This design was run with modified .lib files in place of the original ASAP7 PDK's. Gate delays, capacitances and power were changed (see the excerpt below), so these are not the results of the original ASAP7. The PDK's .lef, .gds and wire RC files are unchanged.

<file path="config.mk">
export PLATFORM = asap7
export DESIGN_NAME = gpio_irq_port_flat
export DESIGN_NICKNAME = d
export VERILOG_FILES = /design/src/rtl/gpio_pkg.sv /design/src/rtl/gpio_irq_port_if.sv /design/src/rtl/gpio_edge_detect.sv /design/src/rtl/gpio_irq_port.sv /design/src/flat_wrapper.sv
export SDC_FILE = /design/constraint.sdc
export NUM_CORES = 1
export LEC_CHECK = 0
export BC_NLDM_LIB_FILES = /design/modified/asap7sc7p5t_AO_RVT_FF_nldm_211120.lib /design/modified/asap7sc7p5t_INVBUF_RVT_FF_nldm_220122.lib /design/modified/asap7sc7p5t_OA_RVT_FF_nldm_211120.lib /design/modified/asap7sc7p5t_SIMPLE_RVT_FF_nldm_211120.lib /design/modified/asap7sc7p5t_SEQ_RVT_FF_nldm_220123.lib
export BUFFER_PORTS_ARGS = -buffer_cell BUFx4_ASAP7_75t_R
export CORE_MARGIN = 3
export CORE_UTILIZATION = 53
export CORNER = BC
export CTS_CLUSTER_DIAMETER = 50
export CTS_CLUSTER_SIZE = 25
export DETAILED_ROUTE_END_ITERATION = 6
export PLACE_DENSITY = 0.77
export SLEW_MARGIN = 5
export SYNTH_ARGS = -nofsm -noshare
export SYNTH_HDL_FRONTEND = slang
export SYNTH_HIERARCHICAL = 1
export SYNTH_MINIMUM_KEEP_SIZE = 0
export SYNTH_SLANG_ARGS = --single-unit
</file>
<file path="constraint.sdc">
# times in ps, capacitances in fF
create_clock -name clk -period 350 [get_ports clk]
set_input_delay 17.5 -clock clk [delete_from_list [all_inputs] [get_ports clk]]
set_output_delay 17.5 -clock clk [all_outputs]
set_load 1 [all_outputs]
</file>
<file path="src/rtl/gpio_pkg.sv">
// Shared constants for the GPIO interrupt port:
// register offsets, bus FSM encoding, reset values.
package gpio_pkg;

    localparam logic [7:0] GPIO_DATA_IN  = 8'h00;
    localparam logic [7:0] GPIO_DATA_OUT = 8'h04;
    localparam logic [7:0] GPIO_DIR      = 8'h08;
    localparam logic [7:0] GPIO_IRQ_EN   = 8'h0C;
    localparam logic [7:0] GPIO_RISE_EN  = 8'h10;
    localparam logic [7:0] GPIO_FALL_EN  = 8'h14;
    localparam logic [7:0] GPIO_PENDING  = 8'h18;

    typedef enum logic {
        IDLE = 1'b0,
        RESP = 1'b1
    } bus_state_e;

    localparam logic [31:0] GPIO_RST_VAL = 32'h0;

    function automatic logic [31:0] be_mask(input logic [3:0] be);
        return {{8{be[3]}}, {8{be[2]}}, {8{be[1]}}, {8{be[0]}}};
    endfunction

endpackage

</file>
<file path="src/rtl/gpio_irq_port_if.sv">
// Request/ready data-bus link between the CPU
// (master) and a memory-mapped peripheral (slave).
interface gpio_irq_port_if #(
    parameter int ADDR_W = 8
);
    logic              req;
    logic              we;
    logic [ADDR_W-1:0] addr;
    logic [31:0]       wdata;
    logic [3:0]        be;
    logic [31:0]       rdata;
    logic              ready;
    logic              err;

    modport master (
        output req, we, addr, wdata, be,
        input  rdata, ready, err
    );

    modport slave (
        input  req, we, addr, wdata, be,
        output rdata, ready, err
    );
endinterface

</file>
<file path="src/rtl/gpio_edge_detect.sv">
// Two-flop pin synchroniser plus history flop;
// qualifies rising/falling edges per pin.
module gpio_edge_detect
    import gpio_pkg::*;
#(
    parameter int N_PINS = 16
) (
    input  logic              clk,
    input  logic              reset,
    input  logic [N_PINS-1:0] pin_i,
    input  logic [N_PINS-1:0] rise_en_i,
    input  logic [N_PINS-1:0] fall_en_i,
    output logic [N_PINS-1:0] sync_o,
    output logic [N_PINS-1:0] edge_o
);

    logic [N_PINS-1:0] s1_q;
    logic [N_PINS-1:0] s2_q;
    logic [N_PINS-1:0] s3_q;

    always_ff @(posedge clk or posedge reset) begin
        if (reset) begin
            s1_q <= N_PINS'(GPIO_RST_VAL);
            s2_q <= N_PINS'(GPIO_RST_VAL);
            s3_q <= N_PINS'(GPIO_RST_VAL);
        end else begin
            s1_q <= pin_i;
            s2_q <= s1_q;
            s3_q <= s2_q;
        end
    end

    assign sync_o = s2_q;
    assign edge_o = (s2_q & ~s3_q & rise_en_i)
                  | (~s2_q & s3_q & fall_en_i);

endmodule

</file>
<file path="src/rtl/gpio_irq_port.sv">
// Memory-mapped GPIO with edge-triggered sticky
// pending bits and a registered level interrupt.
module gpio_irq_port
    import gpio_pkg::*;
#(
    parameter int N_PINS = 16,
    parameter int ADDR_W = 8
) (
    input  logic              clk,
    input  logic              reset,
    gpio_irq_port_if.slave    bus,
    input  logic [N_PINS-1:0] gpio_in,
    output logic [N_PINS-1:0] gpio_out,
    output logic [N_PINS-1:0] gpio_oe,
    output logic              irq
);

    localparam logic [N_PINS-1:0] RST_N = N_PINS'(GPIO_RST_VAL);

    bus_state_e        state_q;
    logic              ready_q;
    logic              err_q;
    logic [31:0]       rdata_q;
    logic [N_PINS-1:0] dout_q;
    logic [N_PINS-1:0] dir_q;
    logic [N_PINS-1:0] irqen_q;
    logic [N_PINS-1:0] rise_q;
    logic [N_PINS-1:0] fall_q;
    logic [N_PINS-1:0] pend_q;
    logic              irq_q;

    logic [N_PINS-1:0] sync_v;
    logic [N_PINS-1:0] edge_v;

    gpio_edge_detect #(.N_PINS(N_PINS)) u_edge (
        .clk       (clk),
        .reset     (reset),
        .pin_i     (gpio_in),
        .rise_en_i (rise_q),
        .fall_en_i (fall_q),
        .sync_o    (sync_v),
        .edge_o    (edge_v)
    );

    logic [ADDR_W-1:0] off;
    logic              hit_in, hit_out, hit_dir, hit_ien;
    logic              hit_rise, hit_fall, hit_pend, mapped;
    logic              acc, wr;
    logic [31:0]       bm_full;
    logic [N_PINS-1:0] wmask;
    logic [N_PINS-1:0] wdat;
    logic [N_PINS-1:0] pend_clr;
    logic [31:0]       rd_val;

    assign off      = {bus.addr[ADDR_W-1:2], 2'b00};
    assign hit_in   = off == ADDR_W'(GPIO_DATA_IN);
    assign hit_out  = off == ADDR_W'(GPIO_DATA_OUT);
    assign hit_dir  = off == ADDR_W'(GPIO_DIR);
    assign hit_ien  = off == ADDR_W'(GPIO_IRQ_EN);
    assign hit_rise = off == ADDR_W'(GPIO_RISE_EN);
    assign hit_fall = off == ADDR_W'(GPIO_FALL_EN);
    assign hit_pend = off == ADDR_W'(GPIO_PENDING);
    assign mapped   = hit_in | hit_out | hit_dir | hit_ien
                    | hit_rise | hit_fall | hit_pend;

    assign acc     = (state_q == IDLE) && bus.req;
    assign wr      = acc && bus.we;
    assign bm_full = be_mask(bus.be);
    assign wmask   = bm_full[N_PINS-1:0];
    assign wdat    = bus.wdata[N_PINS-1:0];

    // Only bytes with their enable set may clear pending bits.
    assign pend_clr = (wr && hit_pend) ? (wdat & wmask) : RST_N;

    logic unused_bits;
    assign unused_bits = ^{bus.addr[1:0], bus.wdata, bm_full};

    function automatic logic [N_PINS-1:0] merge(
        input logic [N_PINS-1:0] old
    );
        return (old & ~wmask) | (wdat & wmask);
    endfunction

    always_comb begin
        rd_val = GPIO_RST_VAL;
        unique case (1'b1)
            hit_in:   rd_val = 32'(sync_v);
            hit_out:  rd_val = 32'(dout_q);
            hit_dir:  rd_val = 32'(dir_q);
            hit_ien:  rd_val = 32'(irqen_q);
            hit_rise: rd_val = 32'(rise_q);
            hit_fall: rd_val = 32'(fall_q);
            hit_pend: rd_val = 32'(pend_q);
            default:  rd_val = GPIO_RST_VAL;
        endcase
    end

    always_ff @(posedge clk or posedge reset) begin
        if (reset) begin
            state_q <= IDLE;
            ready_q <= 1'b0;
            err_q   <= 1'b0;
            rdata_q <= GPIO_RST_VAL;
            dout_q  <= RST_N;
            dir_q   <= RST_N;
            irqen_q <= RST_N;
            rise_q  <= RST_N;
            fall_q  <= RST_N;
            pend_q  <= RST_N;
            irq_q   <= 1'b0;
        end else begin
            // A new edge overrides a same-cycle clear.
            pend_q <= (pend_q & ~pend_clr) | edge_v;
            irq_q  <= |(pend_q & irqen_q);
            unique case (state_q)
                IDLE: begin
                    if (bus.req) begin
                        state_q <= RESP;
                        ready_q <= 1'b1;
                        err_q   <= !mapped;
                        rdata_q <= rd_val;
                    end
                    if (wr && hit_out)  dout_q  <= merge(dout_q);
                    if (wr && hit_dir)  dir_q   <= merge(dir_q);
                    if (wr && hit_ien)  irqen_q <= merge(irqen_q);
                    if (wr && hit_rise) rise_q  <= merge(rise_q);
                    if (wr && hit_fall) fall_q  <= merge(fall_q);
                end
                RESP: begin
                    state_q <= IDLE;
                    ready_q <= 1'b0;
                    err_q   <= 1'b0;
                    rdata_q <= GPIO_RST_VAL;
                end
                default: state_q <= IDLE;
            endcase
        end
    end

    assign bus.ready = ready_q;
    assign bus.err   = err_q;
    assign bus.rdata = rdata_q;
    assign gpio_out  = dout_q;
    assign gpio_oe   = dir_q;
    assign irq       = irq_q;

endmodule

</file>
<file path="src/flat_wrapper.sv">
// flat-port wrapper written by rule: the top's interface ports become plain ports
module gpio_irq_port_flat import gpio_pkg::*;
#(
    parameter int N_PINS = 16,
    parameter int ADDR_W = 8
)
  (clk, reset, gpio_in, gpio_out, gpio_oe, irq, bus_req, bus_we, bus_addr, bus_wdata, bus_be, bus_rdata, bus_ready, bus_err);
  gpio_irq_port_if #(.ADDR_W(ADDR_W)) bus_i ();
  input  logic clk;
  input  logic reset;
  input  logic [N_PINS-1:0] gpio_in;
  output logic [N_PINS-1:0] gpio_out;
  output logic [N_PINS-1:0] gpio_oe;
  output logic irq;
  input wire logic [$bits(bus_i.req)-1:0] bus_req;
  input wire logic [$bits(bus_i.we)-1:0] bus_we;
  input wire logic [$bits(bus_i.addr)-1:0] bus_addr;
  input wire logic [$bits(bus_i.wdata)-1:0] bus_wdata;
  input wire logic [$bits(bus_i.be)-1:0] bus_be;
  output wire logic [$bits(bus_i.rdata)-1:0] bus_rdata;
  output wire logic [$bits(bus_i.ready)-1:0] bus_ready;
  output wire logic [$bits(bus_i.err)-1:0] bus_err;
  assign bus_i.req = bus_req;
  assign bus_i.we = bus_we;
  assign bus_i.addr = bus_addr;
  assign bus_i.wdata = bus_wdata;
  assign bus_i.be = bus_be;
  assign bus_rdata = bus_i.rdata;
  assign bus_ready = bus_i.ready;
  assign bus_err = bus_i.err;
  gpio_irq_port #(.N_PINS(N_PINS), .ADDR_W(ADDR_W)) u_core (.clk(clk), .reset(reset), .bus(bus_i), .gpio_in(gpio_in), .gpio_out(gpio_out), .gpio_oe(gpio_oe), .irq(irq));
endmodule
</file>
<file path="asap7_excerpts/config.mk">
# Some lines of asap7/config.mk
# A value set with ?= is a default, which the design's own settings replace.
export DONT_USE_CELLS          = *x1p*_ASAP7* *xp*_ASAP7*
export DONT_USE_CELLS          += SDF* ICG*
export PLACE_DENSITY ?= 0.60
export MIN_ROUTING_LAYER       ?= M2
export MIN_CLK_ROUTING_LAYER   ?= M4
export MAX_ROUTING_LAYER       ?= M7
</file>
<file path="asap7_excerpts/tech.lef">
# Some lines of asap7/lef/asap7_tech_1x_201209.lef
LAYER M1
  TYPE ROUTING ;
  DIRECTION VERTICAL ;
  PITCH 0.036 ;
  WIDTH 0.018 ;
END M1
LAYER M2
  TYPE ROUTING ;
  DIRECTION HORIZONTAL ;
  WIDTH 0.018 ;
  PITCH 0.045 0.036 ;
END M2
LAYER M3
  TYPE ROUTING ;
  DIRECTION VERTICAL ;
  PITCH 0.036 ;
  WIDTH 0.018 ;
END M3
LAYER M4
  TYPE ROUTING ;
  DIRECTION HORIZONTAL ;
  PITCH 0.048 ;
  WIDTH 0.024 ;
END M4
LAYER M5
  TYPE ROUTING ;
  DIRECTION VERTICAL ;
  PITCH 0.048 ;
  WIDTH 0.024 ;
END M5
LAYER M6
  TYPE ROUTING ;
  DIRECTION HORIZONTAL ;
  PITCH 0.064 ;
  WIDTH 0.032 ;
END M6
LAYER M7
  TYPE ROUTING ;
  DIRECTION VERTICAL ;
  PITCH 0.064 ;
  WIDTH 0.032 ;
  TYPE ROUTING ;
  DIRECTION VERTICAL ;
END M7
# Some lines of asap7/lef/asap7sc7p5t_28_R_1x_220121a.lef
SITE asap7sc7p5t
  CLASS CORE ;
  SIZE 0.054 BY 0.270 ;
END asap7sc7p5t
</file>
<file path="asap7_excerpts/setRC.tcl">
# Some lines of asap7/setRC.tcl
# kohm/um and fF/um, for estimates until the routed wires are extracted.
set_layer_rc -layer M2 -resistance 4.62311E-02 -capacitance 1.84542E-01
set_layer_rc -layer M3 -resistance 3.63251E-02 -capacitance 1.53955E-01
set_layer_rc -layer M4 -resistance 2.03083E-02 -capacitance 1.89434E-01
set_layer_rc -layer M5 -resistance 1.93005E-02 -capacitance 1.71593E-01
set_layer_rc -layer M6 -resistance 1.18619E-02 -capacitance 1.76146E-01
set_layer_rc -layer M7 -resistance 1.25311E-02 -capacitance 1.47030E-01
set_wire_rc -signal -resistance 3.23151E-02 -capacitance 1.73323E-01
set_wire_rc -clock -resistance 5.13971E-02 -capacitance 1.44549E-01
</file>
<file path="asap7_excerpts/modified/cells.lib">
/* Modified .lib (not the original ASAP7 values) */
/* An excerpt, not the whole library; the values are the modified ones that the flow read. Cells:
   for some kinds of gate, the type with the most total area after synthesis of the first run. It
   also covers part of the worst setup path after synthesis of the first run. Some of that path's
   arcs have their delay table, with only the index points near the path's slews and loads. Where
   several tables fit an arc's edges, the slowest sets its delay; tables that set no delay on this
   path are left out. The other tables are samples, cut to their first index points. Units and
   nominal conditions, the same in each file, are given once. Other cells, attributes and tables are
   omitted. */
/* /design/modified/asap7sc7p5t_AO_RVT_FF_nldm_211120.lib (modified) */
library (asap7sc7p5t_AO_RVT_FF_nldm_211120) {
  delay_model : table_lookup;
  capacitive_load_unit (1,ff);
  leakage_power_unit : "1pW";
  time_unit : "1ps";
  voltage_unit : "1V";
  nom_voltage : 0.77;
  lu_table_template (delay_template_7x7_x1) {
    variable_1 : input_net_transition;
    variable_2 : total_output_net_capacitance;
  }
  cell (AO32x1_ASAP7_75t_R) {
    area : 0.11664;
    leakage_power () {
      value : 39.7142;
    }
    pin (Y) {
      direction : output;
      function : "(A1 * A2 * A3) + (B1 * B2)";
      timing () {
        related_pin : "A1";
        timing_sense : positive_unate;
        timing_type : combinational;
        cell_rise (delay_template_7x7_x1) {
          index_1 ("5, 10, 20");
          index_2 ("0.72, 1.44");
          values ( \
            "19.0895, 22.136", \
            "20.6309, 23.6707", \
            "23.7299, 26.7644" \
          );
        }
      }
    }
    pin (A1) {
      direction : input;
      capacitance : 0.567052;
      rise_capacitance : 0.562054;
      fall_capacitance : 0.567052;
    }
    pin (A2) {
      direction : input;
      capacitance : 0.479132;
      rise_capacitance : 0.479132;
      fall_capacitance : 0.475716;
    }
    pin (A3) {
      direction : input;
      capacitance : 0.527797;
      rise_capacitance : 0.527797;
      fall_capacitance : 0.524109;
    }
    pin (B1) {
      direction : input;
      capacitance : 0.495627;
      rise_capacitance : 0.494862;
      fall_capacitance : 0.495627;
    }
    pin (B2) {
      direction : input;
      capacitance : 0.451951;
      rise_capacitance : 0.451951;
      fall_capacitance : 0.446714;
    }
  }
}
/* /design/modified/asap7sc7p5t_INVBUF_RVT_FF_nldm_220122.lib (modified) */
library (asap7sc7p5t_INVBUF_RVT_FF_nldm_211120) {
  lu_table_template (delay_template_7x7_x1) {
    variable_1 : input_net_transition;
    variable_2 : total_output_net_capacitance;
  }
  cell (BUFx2_ASAP7_75t_R) {
    area : 0.0729;
    leakage_power () {
      value : 47.8382;
    }
    pin (Y) {
      direction : output;
      function : "A";
    }
    pin (A) {
      direction : input;
      capacitance : 0.565501;
      rise_capacitance : 0.565501;
      fall_capacitance : 0.565172;
    }
  }
  cell (BUFx3_ASAP7_75t_R) {
    area : 0.08748;
    pin (Y) {
      direction : output;
      function : "A";
      timing () {
        related_pin : "A";
        timing_sense : positive_unate;
        timing_type : combinational;
        cell_fall (delay_template_7x7_x1) {
          index_1 ("5, 10, 20, 40");
          index_2 ("5.76, 11.52, 23.04");
          values ( \
            "18.3173, 23.6428, 33.7174", \
            "20.1025, 25.4301, 35.5199", \
            "23.5276, 28.8693, 38.951", \
            "28.8917, 34.3386, 44.4682" \
          );
        }
      }
    }
    pin (A) {
      direction : input;
      capacitance : 0.679643;
      rise_capacitance : 0.679499;
      fall_capacitance : 0.679643;
    }
  }
  cell (INVx1_ASAP7_75t_R) {
    area : 0.04374;
    leakage_power () {
      value : 14.3511;
    }
    pin (Y) {
      direction : output;
      function : "!A";
      timing () {
        related_pin : "A";
        timing_sense : negative_unate;
        timing_type : combinational;
        cell_rise (delay_template_7x7_x1) {
          index_1 ("5, 10");
          index_2 ("0.72, 1.44");
          values ( \
            "5.14806, 7.10554", \
            "6.61307, 8.77241" \
          );
        }
      }
    }
    pin (A) {
      direction : input;
      capacitance : 0.526461;
      rise_capacitance : 0.526432;
      fall_capacitance : 0.526461;
    }
  }
}
/* /design/modified/asap7sc7p5t_OA_RVT_FF_nldm_211120.lib (modified) */
library (asap7sc7p5t_OA_RVT_FF_nldm_211120) {
  lu_table_template (delay_template_7x7_x1) {
    variable_1 : input_net_transition;
    variable_2 : total_output_net_capacitance;
  }
  power_lut_template (power_template_7x7_x1) {
    variable_1 : input_transition_time;
    variable_2 : total_output_net_capacitance;
  }
  cell (OA21x2_ASAP7_75t_R) {
    area : 0.10206;
    leakage_power () {
      value : 94.7144;
    }
    pin (Y) {
      direction : output;
      function : "(A1 * B) + (A2 * B)";
      timing () {
        related_pin : "B";
        timing_sense : positive_unate;
        timing_type : combinational;
        when : "(A1 * !A2)";
        cell_rise (delay_template_7x7_x1) {
          index_1 ("5, 10, 20");
          index_2 ("1.44, 2.88");
          values ( \
            "18.1671, 21.0241", \
            "19.1953, 22.0506", \
            "21.2034, 24.0546" \
          );
        }
      }
      internal_power () {
        related_pin : "B";
        when : "(!A1 * A2)";
        rise_power (power_template_7x7_x1) {
          index_1 ("5, 10");
          index_2 ("1.44, 2.88, 5.76");
          values ( \
            "0.159192, 0.166559, 0.174768", \
            "0.154866, 0.161744, 0.17039" \
          );
        }
      }
    }
    pin (A1) {
      direction : input;
      capacitance : 0.525603;
      rise_capacitance : 0.518602;
      fall_capacitance : 0.525603;
    }
    pin (A2) {
      direction : input;
      capacitance : 0.551216;
      rise_capacitance : 0.551216;
      fall_capacitance : 0.551158;
    }
    pin (B) {
      direction : input;
      capacitance : 0.540873;
      rise_capacitance : 0.540873;
      fall_capacitance : 0.534864;
    }
  }
}
/* /design/modified/asap7sc7p5t_SIMPLE_RVT_FF_nldm_211120.lib (modified) */
library (asap7sc7p5t_SIMPLE_RVT_FF_nldm_250407) {
  lu_table_template (delay_template_7x7) {
    variable_1 : input_net_transition;
    variable_2 : total_output_net_capacitance;
  }
  power_lut_template (power_template_7x7) {
    variable_1 : input_transition_time;
    variable_2 : total_output_net_capacitance;
  }
  cell (AND5x1_ASAP7_75t_R) {
    area : 0.11664;
    cell_leakage_power : 30.7241;
    leakage_power () {
      value : 30.7241;
    }
    pin (Y) {
      direction : output;
      function : "(A * B * C * D * E)";
      timing () {
        related_pin : "A";
        timing_sense : positive_unate;
        timing_type : combinational;
        cell_rise (delay_template_7x7) {
          index_1 ("5, 10");
          index_2 ("5.76, 11.52, 23.04");
          values ( \
            "44.4926, 62.8155, 97.8614", \
            "45.817, 64.127, 99.1893" \
          );
        }
      }
    }
    pin (A) {
      direction : input;
      capacitance : 0.435651;
      rise_capacitance : 0.434214;
      fall_capacitance : 0.435651;
    }
    pin (B) {
      direction : input;
      capacitance : 0.4012;
      rise_capacitance : 0.4012;
      fall_capacitance : 0.393399;
    }
    pin (C) {
      direction : input;
      capacitance : 0.400112;
      rise_capacitance : 0.400112;
      fall_capacitance : 0.391616;
    }
    pin (D) {
      direction : input;
      capacitance : 0.399864;
      rise_capacitance : 0.399864;
      fall_capacitance : 0.390902;
    }
    pin (E) {
      direction : input;
      capacitance : 0.431512;
      rise_capacitance : 0.431512;
      fall_capacitance : 0.421881;
    }
  }
  cell (NAND2x1_ASAP7_75t_R) {
    area : 0.08748;
    cell_leakage_power : 51.116;
    leakage_power () {
      value : 51.116;
    }
    pin (Y) {
      direction : output;
      function : "(!A) + (!B)";
      timing () {
        related_pin : "B";
        timing_sense : negative_unate;
        timing_type : combinational;
        cell_rise (delay_template_7x7) {
          index_1 ("5, 10, 20");
          index_2 ("0.72, 1.44");
          values ( \
            "8.09849, 10.8057", \
            "10.145, 12.8913", \
            "13.0601, 16.692" \
          );
        }
      }
      internal_power () {
        related_pin : "B";
        rise_power (power_template_7x7) {
          index_1 ("5, 10");
          index_2 ("0.72, 1.44, 2.88");
          values ( \
            "0.191654, 0.20954, 0.225905", \
            "0.1748, 0.190318, 0.208367" \
          );
        }
      }
    }
    pin (A) {
      direction : input;
      capacitance : 0.863184;
      rise_capacitance : 0.863184;
      fall_capacitance : 0.836248;
    }
    pin (B) {
      direction : input;
      capacitance : 0.86444;
      rise_capacitance : 0.863152;
      fall_capacitance : 0.86444;
    }
  }
  cell (NAND3x1_ASAP7_75t_R) {
    area : 0.16038;
    pin (Y) {
      direction : output;
      function : "(!A) + (!B) + (!C)";
      timing () {
        related_pin : "A";
        timing_sense : negative_unate;
        timing_type : combinational;
        cell_fall (delay_template_7x7) {
          index_1 ("10, 20, 40");
          index_2 ("2.88, 5.76");
          values ( \
            "14.5469, 22.0037", \
            "17.9399, 25.7834", \
            "22.2686, 32.3158" \
          );
        }
      }
    }
    pin (A) {
      direction : input;
      capacitance : 1.13654;
      rise_capacitance : 1.13302;
      fall_capacitance : 1.13654;
    }
    pin (B) {
      direction : input;
      capacitance : 1.10557;
      rise_capacitance : 1.10557;
      fall_capacitance : 1.06966;
    }
    pin (C) {
      direction : input;
      capacitance : 1.06673;
      rise_capacitance : 1.06673;
      fall_capacitance : 1.02697;
    }
  }
  cell (NOR2x1_ASAP7_75t_R) {
    area : 0.08748;
    cell_leakage_power : 33.4872;
    leakage_power () {
      value : 33.4872;
    }
    pin (Y) {
      direction : output;
      function : "(!A * !B)";
      timing () {
        related_pin : "A";
        timing_sense : negative_unate;
        timing_type : combinational;
        cell_rise (delay_template_7x7) {
          index_1 ("5, 10");
          index_2 ("0.72, 1.44");
          values ( \
            "10.0907, 12.9001", \
            "11.9032, 14.8023" \
          );
        }
      }
    }
    pin (A) {
      direction : input;
      capacitance : 1.01318;
      rise_capacitance : 0.979058;
      fall_capacitance : 1.01318;
    }
    pin (B) {
      direction : input;
      capacitance : 1.0269;
      rise_capacitance : 1.0269;
      fall_capacitance : 1.02507;
    }
  }
  cell (OR2x2_ASAP7_75t_R) {
    area : 0.08748;
    cell_leakage_power : 52.3315;
    leakage_power () {
      value : 52.3315;
    }
    pin (Y) {
      direction : output;
      function : "(A) + (B)";
    }
    pin (A) {
      direction : input;
      capacitance : 0.43633;
      rise_capacitance : 0.426748;
      fall_capacitance : 0.43633;
    }
    pin (B) {
      direction : input;
      capacitance : 0.434752;
      rise_capacitance : 0.434752;
      fall_capacitance : 0.434318;
    }
  }
  cell (OR5x1_ASAP7_75t_R) {
    area : 0.11664;
    pin (Y) {
      direction : output;
      function : "(A) + (B) + (C) + (D) + (E)";
      timing () {
        related_pin : "D";
        timing_sense : positive_unate;
        timing_type : combinational;
        cell_fall (delay_template_7x7) {
          index_1 ("20, 40");
          index_2 ("0.72, 1.44");
          values ( \
            "34.9462, 38.2497", \
            "37.8478, 41.1814" \
          );
        }
      }
    }
    pin (A) {
      direction : input;
      capacitance : 0.431178;
      rise_capacitance : 0.431178;
      fall_capacitance : 0.429731;
    }
    pin (B) {
      direction : input;
      capacitance : 0.397083;
      rise_capacitance : 0.388424;
      fall_capacitance : 0.397083;
    }
    pin (C) {
      direction : input;
      capacitance : 0.39556;
      rise_capacitance : 0.386481;
      fall_capacitance : 0.39556;
    }
    pin (D) {
      direction : input;
      capacitance : 0.395869;
      rise_capacitance : 0.386084;
      fall_capacitance : 0.395869;
    }
    pin (E) {
      direction : input;
      capacitance : 0.426853;
      rise_capacitance : 0.416445;
      fall_capacitance : 0.426853;
    }
  }
  cell (TIEHIx1_ASAP7_75t_R) {
    area : 0.04374;
    cell_leakage_power : 0.389181;
    leakage_power () {
      value : 0.389181;
    }
    pin (H) {
      direction : output;
      function : "1";
    }
  }
}
/* /design/modified/asap7sc7p5t_SEQ_RVT_FF_nldm_220123.lib (modified) */
library (asap7sc7p5t_SEQ_RVT_FF_nldm_220123) {
  lu_table_template (delay_template_7x7) {
    variable_1 : input_net_transition;
    variable_2 : total_output_net_capacitance;
  }
  power_lut_template (passive_power_template_7x1) {
    variable_1 : input_transition_time;
  }
  cell (DFFASRHQNx1_ASAP7_75t_R) {
    area : 0.37908;
    leakage_power () {
      value : 114.403;
    }
    pin (QN) {
      direction : output;
      function : "IQN";
      timing () {
        related_pin : "CLK";
        timing_sense : non_unate;
        timing_type : rising_edge;
        cell_rise (delay_template_7x7) {
          index_1 ("5, 10");
          index_2 ("1.44, 2.88");
          values ( \
            "42.0948, 48.1576", \
            "43.681, 49.7467" \
          );
        }
      }
    }
    pin (CLK) {
      direction : input;
      capacitance : 0.493089;
      rise_capacitance : 0.493089;
      fall_capacitance : 0.492899;
      internal_power () {
        when : "(!D * !RESETN * !SETN * !QN)";
        rise_power (passive_power_template_7x1) {
          index_1 ("5, 10");
          values ( \
            "0.26091, 0.257135" \
          );
        }
      }
    }
    pin (D) {
      direction : input;
      capacitance : 0.61096;
      rise_capacitance : 0.61096;
      fall_capacitance : 0.608101;
    }
    pin (RESETN) {
      direction : input;
      capacitance : 0.786851;
      rise_capacitance : 0.786851;
      fall_capacitance : 0.784297;
    }
    pin (SETN) {
      direction : input;
      capacitance : 1.14117;
      rise_capacitance : 1.13887;
      fall_capacitance : 1.14117;
    }
    ff (IQN,IQNN) {
      clear : "!SETN";
      clocked_on : "CLK";
      next_state : "!D";
      preset : "!RESETN";
    }
  }
}
</file>
The following results are with the modified .lib, not the original.
After elaboration in Yosys (flattened, before gate mapping)
Cells that the tools add are included.
{"block": "word_totals", "out_inout_bits": 67, "input_bits": 64, "regBits": 180}
{"block": "op_classes", "eq_ne": 7, "reduce_logical": 16, "bitwise": 30, "mux": 10}
{"op": "16-bit AND", "count": 12}
{"op": "16-bit bitwise OR", "count": 7}
{"op": "16-bit one-hot mux with 7 select lines", "count": 1}
{"op": "16-bit inverter", "count": 4}
{"op": "32-bit one-hot mux with 2 select lines", "count": 1}
{"op": "32-bit 2-to-1 mux", "count": 1}
{"op": "6-bit by 3-bit equality test with 1-bit output (second input constant)", "count": 3}
{"op": "16-bit 2-to-1 mux", "count": 1}
{"op": "16-bit OR reduction", "count": 1}
{"op": "6-bit by 2-bit equality test with 1-bit output (second input constant)", "count": 2}
{"op": "2-bit AND reduction", "count": 5}
{"op": "1-bit logical AND", "count": 8}
{"op": "8-bit logical NOT", "count": 1}
{"op": "6-bit by 1-bit equality test with 1-bit output (second input constant)", "count": 1}
{"op": "1-bit bitwise OR", "count": 6}
{"op": "1-bit one-hot mux with 2 select lines", "count": 3}
{"op": "1-bit 2-to-1 mux", "count": 3}
{"op": "2-bit != test (second input constant)", "count": 1}
{"op": "1-bit logical NOT", "count": 1}
{"op": "1-bit inverter", "count": 1}

Depth between registers and ports, before layout
Gate-level depths: netlist of the first run.
{"block": "logic_depth", "word_depth": 10, "ltp_mapped": 7, "ltp_nobuf": 5}

By module
Netlist of the first run, hierarchy kept.
{"module": "gpio_irq_port", "n_inst": 1, "seq_area_each_um2": 43.973, "cells_per_inst": 687, "area_per_inst_um2": 96.082}
{"module": "gpio_edge_detect", "n_inst": 1, "seq_area_each_um2": 18.196, "cells_per_inst": 162, "area_per_inst_um2": 27.615}

Worst setup path after synthesis of the first run
Ideal clock, no wire load.
{"block": "synth_timing", "path_type": "reg2reg", "startpoint": "register u_core.state_q", "endpoint": "register u_core.dout_q[0], in the netlist u_core/gpio_out[0]", "setup_slack_ps": 155.9, "path_buffers": 2, "t_arrival_ps": 178.8, "synth_period_minus_slack_ps": 194.1, "path_stages_with_launch": 7, "path_cell_list": "DFFASRHQNx1 > NAND3x1 > OR5x1 > BUFx3 > BUFx3 > NAND2x1 > OA21x2"}
{"block": "synth_between", "elab_chain_len": 5}
{"element": "from (decl)", "line_no": "gpio_irq_port.sv:20", "source": "bus_state_e state_q;"}
{"element": "from (signal assigned)", "line_no": "gpio_irq_port.sv:100", "source": "state_q <= IDLE;"}
{"element": "from (signal assigned)", "line_no": "gpio_irq_port.sv:118", "source": "state_q <= RESP;"}
{"element": "from (signal assigned)", "line_no": "gpio_irq_port.sv:130", "source": "state_q <= IDLE;"}
{"element": "1-bit inverter (no source line) *"}
{"element": "1-bit logical AND", "line_no": "gpio_irq_port.sv:66", "source": "assign acc = (state_q == IDLE) && bus.req;"}
{"element": "1-bit logical AND", "line_no": "gpio_irq_port.sv:67", "source": "assign wr = acc && bus.we;"}
{"element": "1-bit logical AND", "line_no": "gpio_irq_port.sv:123", "source": "if (wr && hit_out) dout_q <= merge(dout_q);"}
{"element": "2-bit AND reduction (no source line) *"}
{"element": "to (signal assigned)", "line_no": "gpio_irq_port.sv:123"}
{"element": "to (decl)", "line_no": "gpio_irq_port.sv:24", "source": "logic [N_PINS-1:0] dout_q;"}
Every way passes the cells marked *; elsewhere a longest branch is shown, timed or not.
A chain may end at the register's enable or synchronous reset.

Worst setup path after layout of the first run
{"block": "layout_timing", "startpoint": "register u_core.state_q", "endpoint": "register u_core.dout_q[7], in the netlist u_core/gpio_out[7]"}
The elaborated chain is that of the path after synthesis.

Use of the excerpt's cells after synthesis of the first run
{"cell_type": "DFFASRHQNx1", "count": 164, "area_um2": 62.169}
{"cell_type": "OA21x2", "count": 94, "area_um2": 9.594}
{"cell_type": "NAND2x1", "count": 77, "area_um2": 6.736}
{"cell_type": "INVx1", "count": 150, "area_um2": 6.561}
{"cell_type": "BUFx2", "count": 57, "area_um2": 4.155}
{"cell_type": "OR2x2", "count": 38, "area_um2": 3.324}
{"cell_type": "AND5x1", "count": 28, "area_um2": 3.266}
{"cell_type": "AO32x1", "count": 12, "area_um2": 1.400}
{"cell_type": "OR5x1", "count": 12, "area_um2": 1.400}
{"cell_type": "BUFx3", "count": 7, "area_um2": 0.612}
{"cell_type": "NOR2x1", "count": 3, "area_um2": 0.262}
{"cell_type": "NAND3x1", "count": 1, "area_um2": 0.160}
{"cell_type": "TIEHIx1", "count": 2, "area_um2": 0.087}
{"cell_type": "types not in the excerpt (21)", "count": 204, "area_um2": 23.970}
{"cell_type": "total", "count": 849, "area_um2": 123.697}

Worst setup path after synthesis of the first run, arc by arc
Ideal clock, no wire load.
{"block": "synth_path_start", "path_type": "reg2reg", "launch_clock_arrival_ps": 0.0}
{"cell_type": "DFFASRHQNx1", "pins": "CLK -> QN", "edges": "rise -> rise", "in_slew_ps": 0.0, "fanout": 4, "load_fF": 2.71, "arc_delay_ps": 45.9, "t_out_ps": 45.9}
{"cell_type": "NAND3x1", "pins": "A -> Y", "edges": "rise -> fall", "in_slew_ps": 27.4, "fanout": 10, "load_fF": 4.24, "arc_delay_ps": 23.6, "t_out_ps": 69.5}
{"cell_type": "OR5x1", "pins": "D -> Y", "edges": "fall -> fall", "in_slew_ps": 35.3, "fanout": 1, "load_fF": 0.68, "arc_delay_ps": 37.0, "t_out_ps": 106.5}
{"cell_type": "BUFx3", "pins": "A -> Y", "edges": "fall -> fall", "in_slew_ps": 11.8, "fanout": 7, "load_fF": 5.87, "arc_delay_ps": 20.8, "t_out_ps": 127.3}
{"cell_type": "BUFx3", "pins": "A -> Y", "edges": "fall -> fall", "in_slew_ps": 14.4, "fanout": 10, "load_fF": 6.14, "arc_delay_ps": 22.0, "t_out_ps": 149.3}
{"cell_type": "NAND2x1", "pins": "B -> Y", "edges": "fall -> rise", "in_slew_ps": 15.0, "fanout": 1, "load_fF": 0.54, "arc_delay_ps": 10.8, "t_out_ps": 160.1}
{"cell_type": "OA21x2", "pins": "B -> Y", "edges": "rise -> rise", "in_slew_ps": 16.0, "fanout": 1, "load_fF": 0.61, "arc_delay_ps": 18.8, "t_out_ps": 178.8}
{"block": "synth_path_end", "t_arrival_ps": 178.8, "required_ps": 334.7, "setup_slack_ps": 155.9}

The following results are with the modified .lib, not the original.
==> metrics.md, run 1 <==
| Metric | Value |
|---|---|
| Mapped Cells | `~850` |
| Initial Utilization | `0.547` |
| Synth top area share | `0.503` |
| Top post-synthesis cells by count | `DFFASRHQNx1, INVx1, OA21x2, NAND2x1, BUFx2` |
| Drt wl/cell | `roughly 2.4 um` |
| Hold Crit Class | `primary input to register` |
| Total CTS buffers | `17` |
| Syn. warnings | `34` |
| Ys flop type | `DFFASRHQNx1` |
| CP Launch Type | `register` |
| Global placement routability congestion | `between 0.5 and 0.6` |
| CTS max path bufs | `2` |
| Crit end category | `register` |
| Placed wire-length estimate | `2.09 mm` |
| Nets | `roughly 1200` |
| Slew @ Worst Pin | `about 160 ps` |
| FP Rows | `between 50 and 60` |
| Unrepaired setup endpoints after global routing | `false` |
| Port bufs | `94` |
| Share of post-route cells with drive strength above 1 | `0.355` |
| Routed wire length | `between 3 and 4 mm` |
| Setup TNS | `0 ps` |
| # setup viols final | `0` |
| WS Path Type | `register to register` |
| Final min period | `276 ps` |
| Part of the Yosys area used for sequential elements | `0.503` |
| Worst slew margin | `0.493` |
| Number of global-route vias before repair | `about 8300` |
| Worst setup margin | `between 70 and 80 ps` |
| Clk Latency, worst-skew pair | `a little over 70 ps` |
| First-pass GRT wire length | `4.67 mm` |
| Clk pin slew, worst setup/hold paths | `about 16 ps` |
| Largest net degree at the start of global routing | `about 50` |
| Peak supply drop | `~4.0 mV` |
| Ant. Diodes | `0` |
| Core Region | `~230 um^2` |
| Non-Filler Instances | `about 1300` |
| Antenna viol nets, final | `0` |
| Hold Buf Count CTS | `99` |
| Synth cell types | `34` |
| Static Leak | `approximately 0.049 uW` |
| Post_cts resized | `0` |
| Largest area contributor in the netlist | `DFFASRHQNx1` |
| Status | `finished, final reports clean` |
| Max Freq | `3630 MHz` |
| Fin crit share | `0.788` |
| Via count | `roughly 9100` |
| Gr ovfl total | `0` |
| Clock sink count | `~160` |
| Drt drc | `0` |
| Final hold vios | `0` |
| DRT iter0 DRCs | `around 290` |
| IO Pins | `roughly 130` |
| Worst Skew | `between 5 and 6 ps` |
| Crit-path max FO | `16` |
| Mapped cell area | `around 120 um^2` |
| Die W | `between 20 and 25 um` |
| Dpl cells | `roughly 1100` |
| Worst path arrival time | `around 330 ps` |
| Pwr Density | `roughly 8400 mW/mm^2` |
| Clk root buf | `BUFx4` |
| H-tree depth | `4` |
| CTS tree | `built` |
| Top area cells in the synthesized netlist | `DFFASRHQNx1, OA21x2, NAND2x1` |
| # Max-Cap Violations | `0` |
| Most common cell in the netlist | `DFFASRHQNx1` |
| Setup slack at placement | `~86 ps` |
| Pins Over Slew Limit | `0` |
| Die area | `about 450 um^2` |
| Post-synth ARST share | `1.00` |
| Synth Register Bits | `between 150 and 200` |
| Fill count | `1164` |
| Required @ worst endpoint | `407 ps` |
| Setup bufs post-CTS | `0` |
| Synth Area per Inst | `0.146 um^2` |
| Vias/cell | `7.13` |
| P&R area growth vs syn | `20.9%` |
| First-pass DRT Iterations | `4` |
| Die Span Y | `between 20 and 25 um` |
| Gr usage total | `0.0820` |
final cells by class:
class                           count  area [um^2]  area share
Sequential cell                   164         62.2       0.416
Multi-Input combinational cell    424         44.3       0.296
Timing Repair Buffer              208         18.1       0.121
Inverter                          166         7.98      0.0534
Tie cell                          180         7.87      0.0527
Clock buffer                       17         3.37      0.0225
Tap cell                          110         3.21      0.0215
Clock inverter                     15         2.51      0.0168
registers in the layout, indices dropped and copies added, names as in the netlist:
register	count
u_core/bus.err	1
u_core/bus.rdata	16
u_core/bus.ready	1
u_core/fall_q	16
u_core/gpio_oe	16
u_core/gpio_out	16
u_core/irq	1
u_core/irqen_q	16
u_core/pend_q	16
u_core/rise_q	16
u_core/state_q	1
u_core/u_edge/s1_q	16
u_core/u_edge/s3_q	16
u_core/u_edge/sync_o	16
final timing paths:
path                                  startpoint                       to  slack [ps]  cells after the start
max                               u_core/state_q       u_core/gpio_out[7]          74                      4
min                                bus_wdata[11]      u_core/gpio_out[11]           2                      4
max reg2reg                       u_core/state_q       u_core/gpio_out[7]          74                      4
min reg2reg                u_core/u_edge/s1_q[6]  u_core/u_edge/sync_o[6]          28                      1
max in group asynchronous                  reset        u_core/fall_q[10]         235                      5
min in group asynchronous                  reset   u_core/u_edge/s1_q[15]           4                      4
stage by stage:
stage / hold slack (ps) / util / power (uW) / cell area, um^2
after detailed placement: 25.3 / 0.601 / 679 / 136
after global placement: 25.2 / 0.601 / 677 / 136
after CTS: 0.0480 / 0.659 / 1250 / 149
after floorplan: 7.13 / - / 639 / 131
after global routing: 0.0914 / 0.661 / 1290 / 149
final: 1.80 / 0.661 / 1260 / 149
layout by cell type, fill, tap and decap left out, types with 2 or more instances in the layout:
cell type	n
OA21x2	94
BUFx4	95
DFFASRHQNx1	164
BUFx2	105
INVx8	2
AND5x1	28
OR5x1	12
OAI22x1	13
CKINVDCx5p33	3
INVx1	150
AOI21x1	8
AND3x1	32
BUFx3	8
NAND2x1	77
AO21x1	11
INVx6	4
OA22x2	8
BUFx10	16
OR3x1	10
OA211x2	2
TIEHIx1	164
OR4x1	26
OAI21x1	3
NOR2x1	3
OR2x2	38
TIELOx1	16
INVx3	2
AND4x1	25
AO32x1	12
AND2x2	4
INVx4	17
OA31x2	13
worst max-delay path: stages, from the launching register on:
cell and delay (ps):
DFFASRHQNx1 82, NAND3x1 41, OR5x1 81, NAND2x1 26
OA21x2 21
report_power, final:
part | leakage (uW) | internal [uW] | total, uW | switching (uW)
Clock | 0.00239 | 254 | 563 | 309
Combinational | 0.0348 | 90.5 | 200 | 109
Sequential | 0.0120 | 472 | 492 | 20.5
layer usage:
| metal | up-vias | wire [um] | GRT usage |
|---|---|---|---|
| M4 | 143 | 467 | 0.0347 |
| M1 | 3236 | - | - |
| M5 | 2 | 150 | 0.0276 |
| M7 | - | 0 | 0 |
| M2 | 4959 | 949 | 0.167 |
| M3 | 809 | 1540 | 0.170 |
| M6 | 0 | 0 | 0 |
kinds of logic (layout without fill, tap and decap cells):
kind of cell / Yosys count / in the layout / share of synthesized area
buffers and inverters: 258 / 406 / 0.138
AND/OR/NAND/NOR: 259 / 259 / 0.200
other: 3 / 180 / 0.00106
flip-flops: 164 / 164 / 0.503
AO/OA/AOI/OAI: 165 / 165 / 0.158
Power figures use the tool's default switching activity.
==> run 2, diff against run 1 <==
Clock period 350 ps to 270 ps, I/O delays scaled along.
The following results are with the modified .lib, not the original.
==> run 2 against run 1 <==
Compared with the run above: critical path depth increased by 1; routed wire length grew 0.51%; total power grew 26%.
==> metrics.md, run 2 (synthesized netlist as in run 1, its figures left out) <==
| Metric | Value |
|---|---|
| Status | `finished, final reports clean` |
| Gr usage total | `0.0814` |
| Nets | `around 1300` |
| Pins Over Slew Limit | `0` |
| Ant. Diodes | `0` |
| Clk Latency, worst-skew pair | `71 ps` |
| Most Used Layer, Global Route | `M3` |
| Comb pwr share | `0.171` |
| Antenna viol nets, final | `0` |
| FP Rows | `55` |
| CP Launch Type | `register` |
| Vias/cell | `around 7` |
| Core Region | `approximately 230 um^2` |
| H-tree depth | `4` |
| Gr ovfl total | `0` |
| Initial Utilization | `0.547` |
| Most frequent cells in the layout | `DFFASRHQNx1, TIEHIx1, INVx1` |
| Hold Crit Class | `primary input to register` |
| Routed wire length | `between 3 and 4 mm` |
| Internal power | `~1000 uW` |
| Fin area | `around 150 um^2` |
| Worst Skew | `roughly 4.7 ps` |
| CTS tree | `built` |
| Static Leak | `just over 0.05 uW` |
| Sequential share of power | `0.402` |
| Clk root buf | `BUFx4` |
| Dpl cells | `approximately 1200` |
| Clock power frac | `0.427` |
| Fin crit share | `0.908` |
| Via count | `slightly above 9000` |
| Drt wl/cell | `2.35 um` |
| Die Span Y | `21.3 um` |
| Total CTS buffers | `17` |
| P&R area growth vs syn | `23.1%` |
| WS Path Type | `register to register` |
| Die area | `roughly 450 um^2` |
| # setup viols final | `0` |
| Pwr Density | `roughly 10000 mW/mm^2` |
| Global placement routability congestion | `around 0.58` |
| M4 Resource Use GR | `0.0323` |
| Clock sink count | `around 160` |
| Cell Area, Placed | `~140 um^2` |
| Crit-path max FO | `16` |
| Peak supply drop | `around 5.3 mV` |
| Setup TNS | `0 ps` |
| DRT iter0 DRCs | `270` |
| Number of global-route vias before repair | `about 8300` |
| M3 usage | `0.172` |
| Sw Ratio | `0.339` |
| Unrepaired setup endpoints after global routing | `false` |
| First-pass DRT Iterations | `4` |
| Largest net degree at the start of global routing | `just under 50` |
| First-pass GRT wire length | `roughly 4.7 mm` |
| Share of post-route cells with drive strength above 1 | `0.379` |
| Drt drc | `0` |
| Max Freq | `just over 4000 MHz` |
| Final hold vios | `0` |
| Crit end category | `register` |
| R2r setup slk | `~25 ps` |
| Required @ worst endpoint | `between 300 and 400 ps` |
| Worst slew margin | `0.547` |
| CTS max path bufs | `2` |
| Clk pin slew, worst setup/hold paths | `14 ps` |
| Port bufs | `94` |
| Final min period | `around 250 ps` |
| GR Layer Usage M2 | `0.171` |
| Placed wire-length estimate | `~2.1 mm` |
| Slew @ Worst Pin | `between 100 and 150 ps` |
| Worst path arrival time | `301 ps` |
| Die W | `~21 um` |
| Switching pwr | `~540 uW` |
| Setup bufs post-CTS | `0` |
| IO Pins | `~130` |
| Non-Filler Instances | `around 1300` |
| # Max-Cap Violations | `0` |
run 2: final cells by class:
cell class,count,area (um^2)
multi-input combinational,424,44.3
tie,180,7.87
fill,1143,73.9
clock buffer,17,3.37
timing repair buffer,254,21.8
sequential,164,62.2
tap,110,3.21
clock inverter,15,1.50
inverter,166,7.98
run 2: worst paths after layout:
path / start / to / cells after the start
max reg2reg: u_core/state_q / u_core/rise_q[9] / 5
min reg2reg: u_core/u_edge/s1_q[0] / u_core/u_edge/sync_o[0] / 1
min: gpio_in[10] / u_core/u_edge/s1_q[10] / 5
min in group asynchronous: reset / u_core/u_edge/sync_o[15] / 6
max in group asynchronous: reset / u_core/gpio_oe[4] / 6
max: u_core/state_q / u_core/rise_q[9] / 5
run 2: power by group through the flow:
stage	clock network, uW	logic [uW]	registers [uW]
after floorplan	0	176	652
after global placement	0	230	650
after detailed placement	0	232	650
after CTS	678	267	637
after global routing	706	286	638
final	677	271	637
run 2: critical path, stage by stage (launching register included):
cell,delay [ps]
DFFASRHQNx1,51
NAND3x1,28
OR5x1,79
NAND2x1,27
OA21x2,21
BUFx2,15
run 2: layer usage:
layer  vias to the layer above  wire length, um
M1                        3328                -
M7                           -                0
M6                           0                3
M2                        5073              963
M5                           9              112
M4                         103              459
M3                         803             1580
run 2: timing repair:
item	CTS	global route
resized for setup	0	0
hold buffers	138	3
hold endpoints to repair	204	8
setup endpoints to repair	0	0
run 2: stage by stage:
step	worst slack, ps	utilization	total power [uW]	hold WS [ps]
after global placement	34.7	0.606	880	21.2
after detailed placement	31.9	0.606	882	21.3
final	24.8	0.673	1580	1.88
after floorplan	47.5	-	828	3.13
after CTS	33.3	0.672	1580	0.0152
after global routing	22.7	0.673	1630	0.132
==> run 3, diff against run 2 <==
Clock period 270 ps to 230 ps, I/O delays scaled along.
The following results are with the modified .lib, not the original.
==> run 3 against run 2 <==
Compared with the run above: cell area is 1.7% higher; total power is 21% higher; sequential power is 17% higher; critical path depth is 1 higher; clock skew is 1.2 ps higher.
==> metrics.md, run 3 (synthesized netlist as in run 1, its figures left out) <==
| Metric | Value |
|---|---|
| Status | `finished, final reports clean` |
| Fin crit share | `0.957` |
| Total CTS buffers | `17` |
| Worst path bufs/invs | `2` |
| Initial Utilization | `0.547` |
| Sw Ratio | `0.346` |
| CTS tree | `built` |
| Most frequent cells in the layout | `DFFASRHQNx1, TIEHIx1, BUFx2` |
| Critical-path cell list | `NAND3x1 > OR5x1 > BUFx3 > NAND2x1 > OA21x2 > BUFx2` |
| Nets | `between 1000 and 1500` |
| Setup TNS | `0 ps` |
| Worst setup startpoint | `u_core/state_q` |
| Peak supply drop | `5.57 mV` |
| WS Path Type | `register to register` |
| # Max-Cap Violations | `0` |
| Die area | `approximately 450 um^2` |
| Setup bufs post-CTS | `0` |
| Post_cts resized | `0` |
| Global placement routability congestion | `around 0.58` |
| Worst Skew | `around 5.9 ps` |
| Sequential share of power | `0.388` |
| Number of global-route vias before repair | `~8700` |
| FP Rows | `55` |
| Internal power | `~1300 uW` |
| Port bufs | `94` |
| CTS max path bufs | `2` |
| Worst slew margin | `0.596` |
| First-pass GRT wire length | `4.73 mm` |
| Routed wire length | `about 3.1 mm` |
| Reg2reg start | `u_core/state_q` |
| Pins Over Slew Limit | `0` |
| Critical path's slowest cell | `DFFASRHQNx1` |
| Core Region | `226 um^2` |
| Fill count | `1144` |
| Worst path arrival time | `277 ps` |
| Worst setup margin | `roughly 10 ps` |
| Placed wire-length estimate | `roughly 2.2 mm` |
| Final hold vios | `0` |
| P&R area growth vs syn | `25.2%` |
| IO Pins | `around 130` |
| Switching pwr | `around 670 uW` |
| Required @ worst endpoint | `roughly 290 ps` |
| Via count | `approximately 9400` |
| Drt drc | `0` |
| Pwr Density | `between 10000 and 15000 mW/mm^2` |
| Comb pwr share | `0.168` |
| Setup slack at placement | `between 20 and 25 ps` |
| DRT iter0 DRCs | `between 200 and 300` |
| Largest net degree at the start of global routing | `36` |
| # setup viols final | `0` |
| CP top delay family | `simple AND/OR/NAND/NOR gates` |
| Clk pin slew, worst setup/hold paths | `~15 ps` |
| Clock sink count | `approximately 160` |
| Crit end category | `register` |
| Unrepaired setup endpoints after global routing | `false` |
| Gr usage total | `0.0823` |
| Gr ovfl total | `0` |
| Share of post-route cells with drive strength above 1 | `0.391` |
| Hold Buf Count CTS | `around 150` |
| CP Launch Type | `register` |
| Clock power frac | `0.443` |
| Clk Latency, worst-skew pair | `72 ps` |
| Drt wl/cell | `2.31 um` |
| Static Leak | `between 0.05 and 0.06 uW` |
| Final min period | `about 220 ps` |
| Die W | `21.3 um` |
| Slew @ Worst Pin | `~130 ps` |
| Die Span Y | `21.3 um` |
| H-tree depth | `4` |
| Antenna viol nets, final | `0` |
| Vias/cell | `~7` |
| First-pass DRT Iterations | `4` |
| Hold Crit Class | `primary input to register` |
| CP max stage delay | `~55 ps` |
| Max Freq | `roughly 4500 MHz` |
| Clk root buf | `BUFx4` |
| Crit-path max FO | `16` |
| Worst min-delay path startpoint | `bus_addr[2]` |
| Ant. Diodes | `0` |
-- run 3: changes by cell type in the layout (fill, tap and decap cells not counted), moves of 2 or more --
cell   change
BUFx2     +10
BUFx3     +12
INVx1      -2
INVx3      -2
INVx4      -2
INVx6      +2
-- run 3: final cells by class --
| class | instances | area [um^2] | share of cell area |
|---|---|---|---|
| flip-flops and latches | 164 | 62.2 | 0.402 |
| multi-input cells | 424 | 44.3 | 0.286 |
| repair buffers | 276 | 23.6 | 0.152 |
| inverters | 166 | 7.98 | 0.0515 |
| tie cells | 180 | 7.87 | 0.0509 |
| clock buffers | 17 | 3.37 | 0.0218 |
| well taps | 110 | 3.21 | 0.0207 |
| clock inverters | 15 | 2.33 | 0.0151 |
-- run 3: final timing paths --
kind | to | cells after the start | slack [ps]
setup / recovery | u_core/gpio_out[1] | 6 | 10
hold / removal | u_core/bus.rdata[0] | 4 | 4
setup reg to reg | u_core/gpio_out[1] | 6 | 10
hold reg to reg | u_core/u_edge/sync_o[7] | 1 | 28
max in group asynchronous | u_core/pend_q[14] | 6 | 141
min in group asynchronous | u_core/u_edge/s3_q[7] | 6 | 10
-- run 3: worst register-to-register path: cells and delay by family (launching register included) --
family	cells	stage delay [ps]
buf+inv	2	41
simple gates	3	92
compound gates	1	20
flops	1	55
-- run 3: per-stage QoR --
step | cells | total power, uW | hold WS, ps | util | cell area [um^2]
2_1_floorplan | 1026 | 972 | 1.13 | - | 131
3_3_place_gp | 1169 | 1040 | 19.2 | 0.611 | 138
3_5_place_dp | 1169 | 1040 | 19.3 | 0.611 | 138
4_1_cts | 1352 | 1930 | 0.487 | 0.685 | 155
5_1_grt | 1352 | 1980 | 0.158 | 0.685 | 155
6_report | 1352 | 1920 | 4.26 | 0.685 | 155
-- run 3: metal layers --
layer / wire (um) / GRT usage / up-vias / part of all wire
M7: 0 / 0 / - / 0
M6: 0 / 0 / 0 / 0
M5: 112 / 0.0208 / 0 / 0.036
M4: 452 / 0.0322 / 111 / 0.14
M3: 1590 / 0.177 / 826 / 0.51
M2: 965 / 0.169 / 5088 / 0.31
M1: - / - / 3372 / -
-- run 3: power groups by stage --
stage	Combinational [uW]	Clock [uW]	Sequential, uW
3_3_place_gp	273	0	763
3_5_place_dp	275	0	764
6_report	324	852	747
5_1_grt	343	887	749
2_1_floorplan	206	0	766
4_1_cts	320	858	747
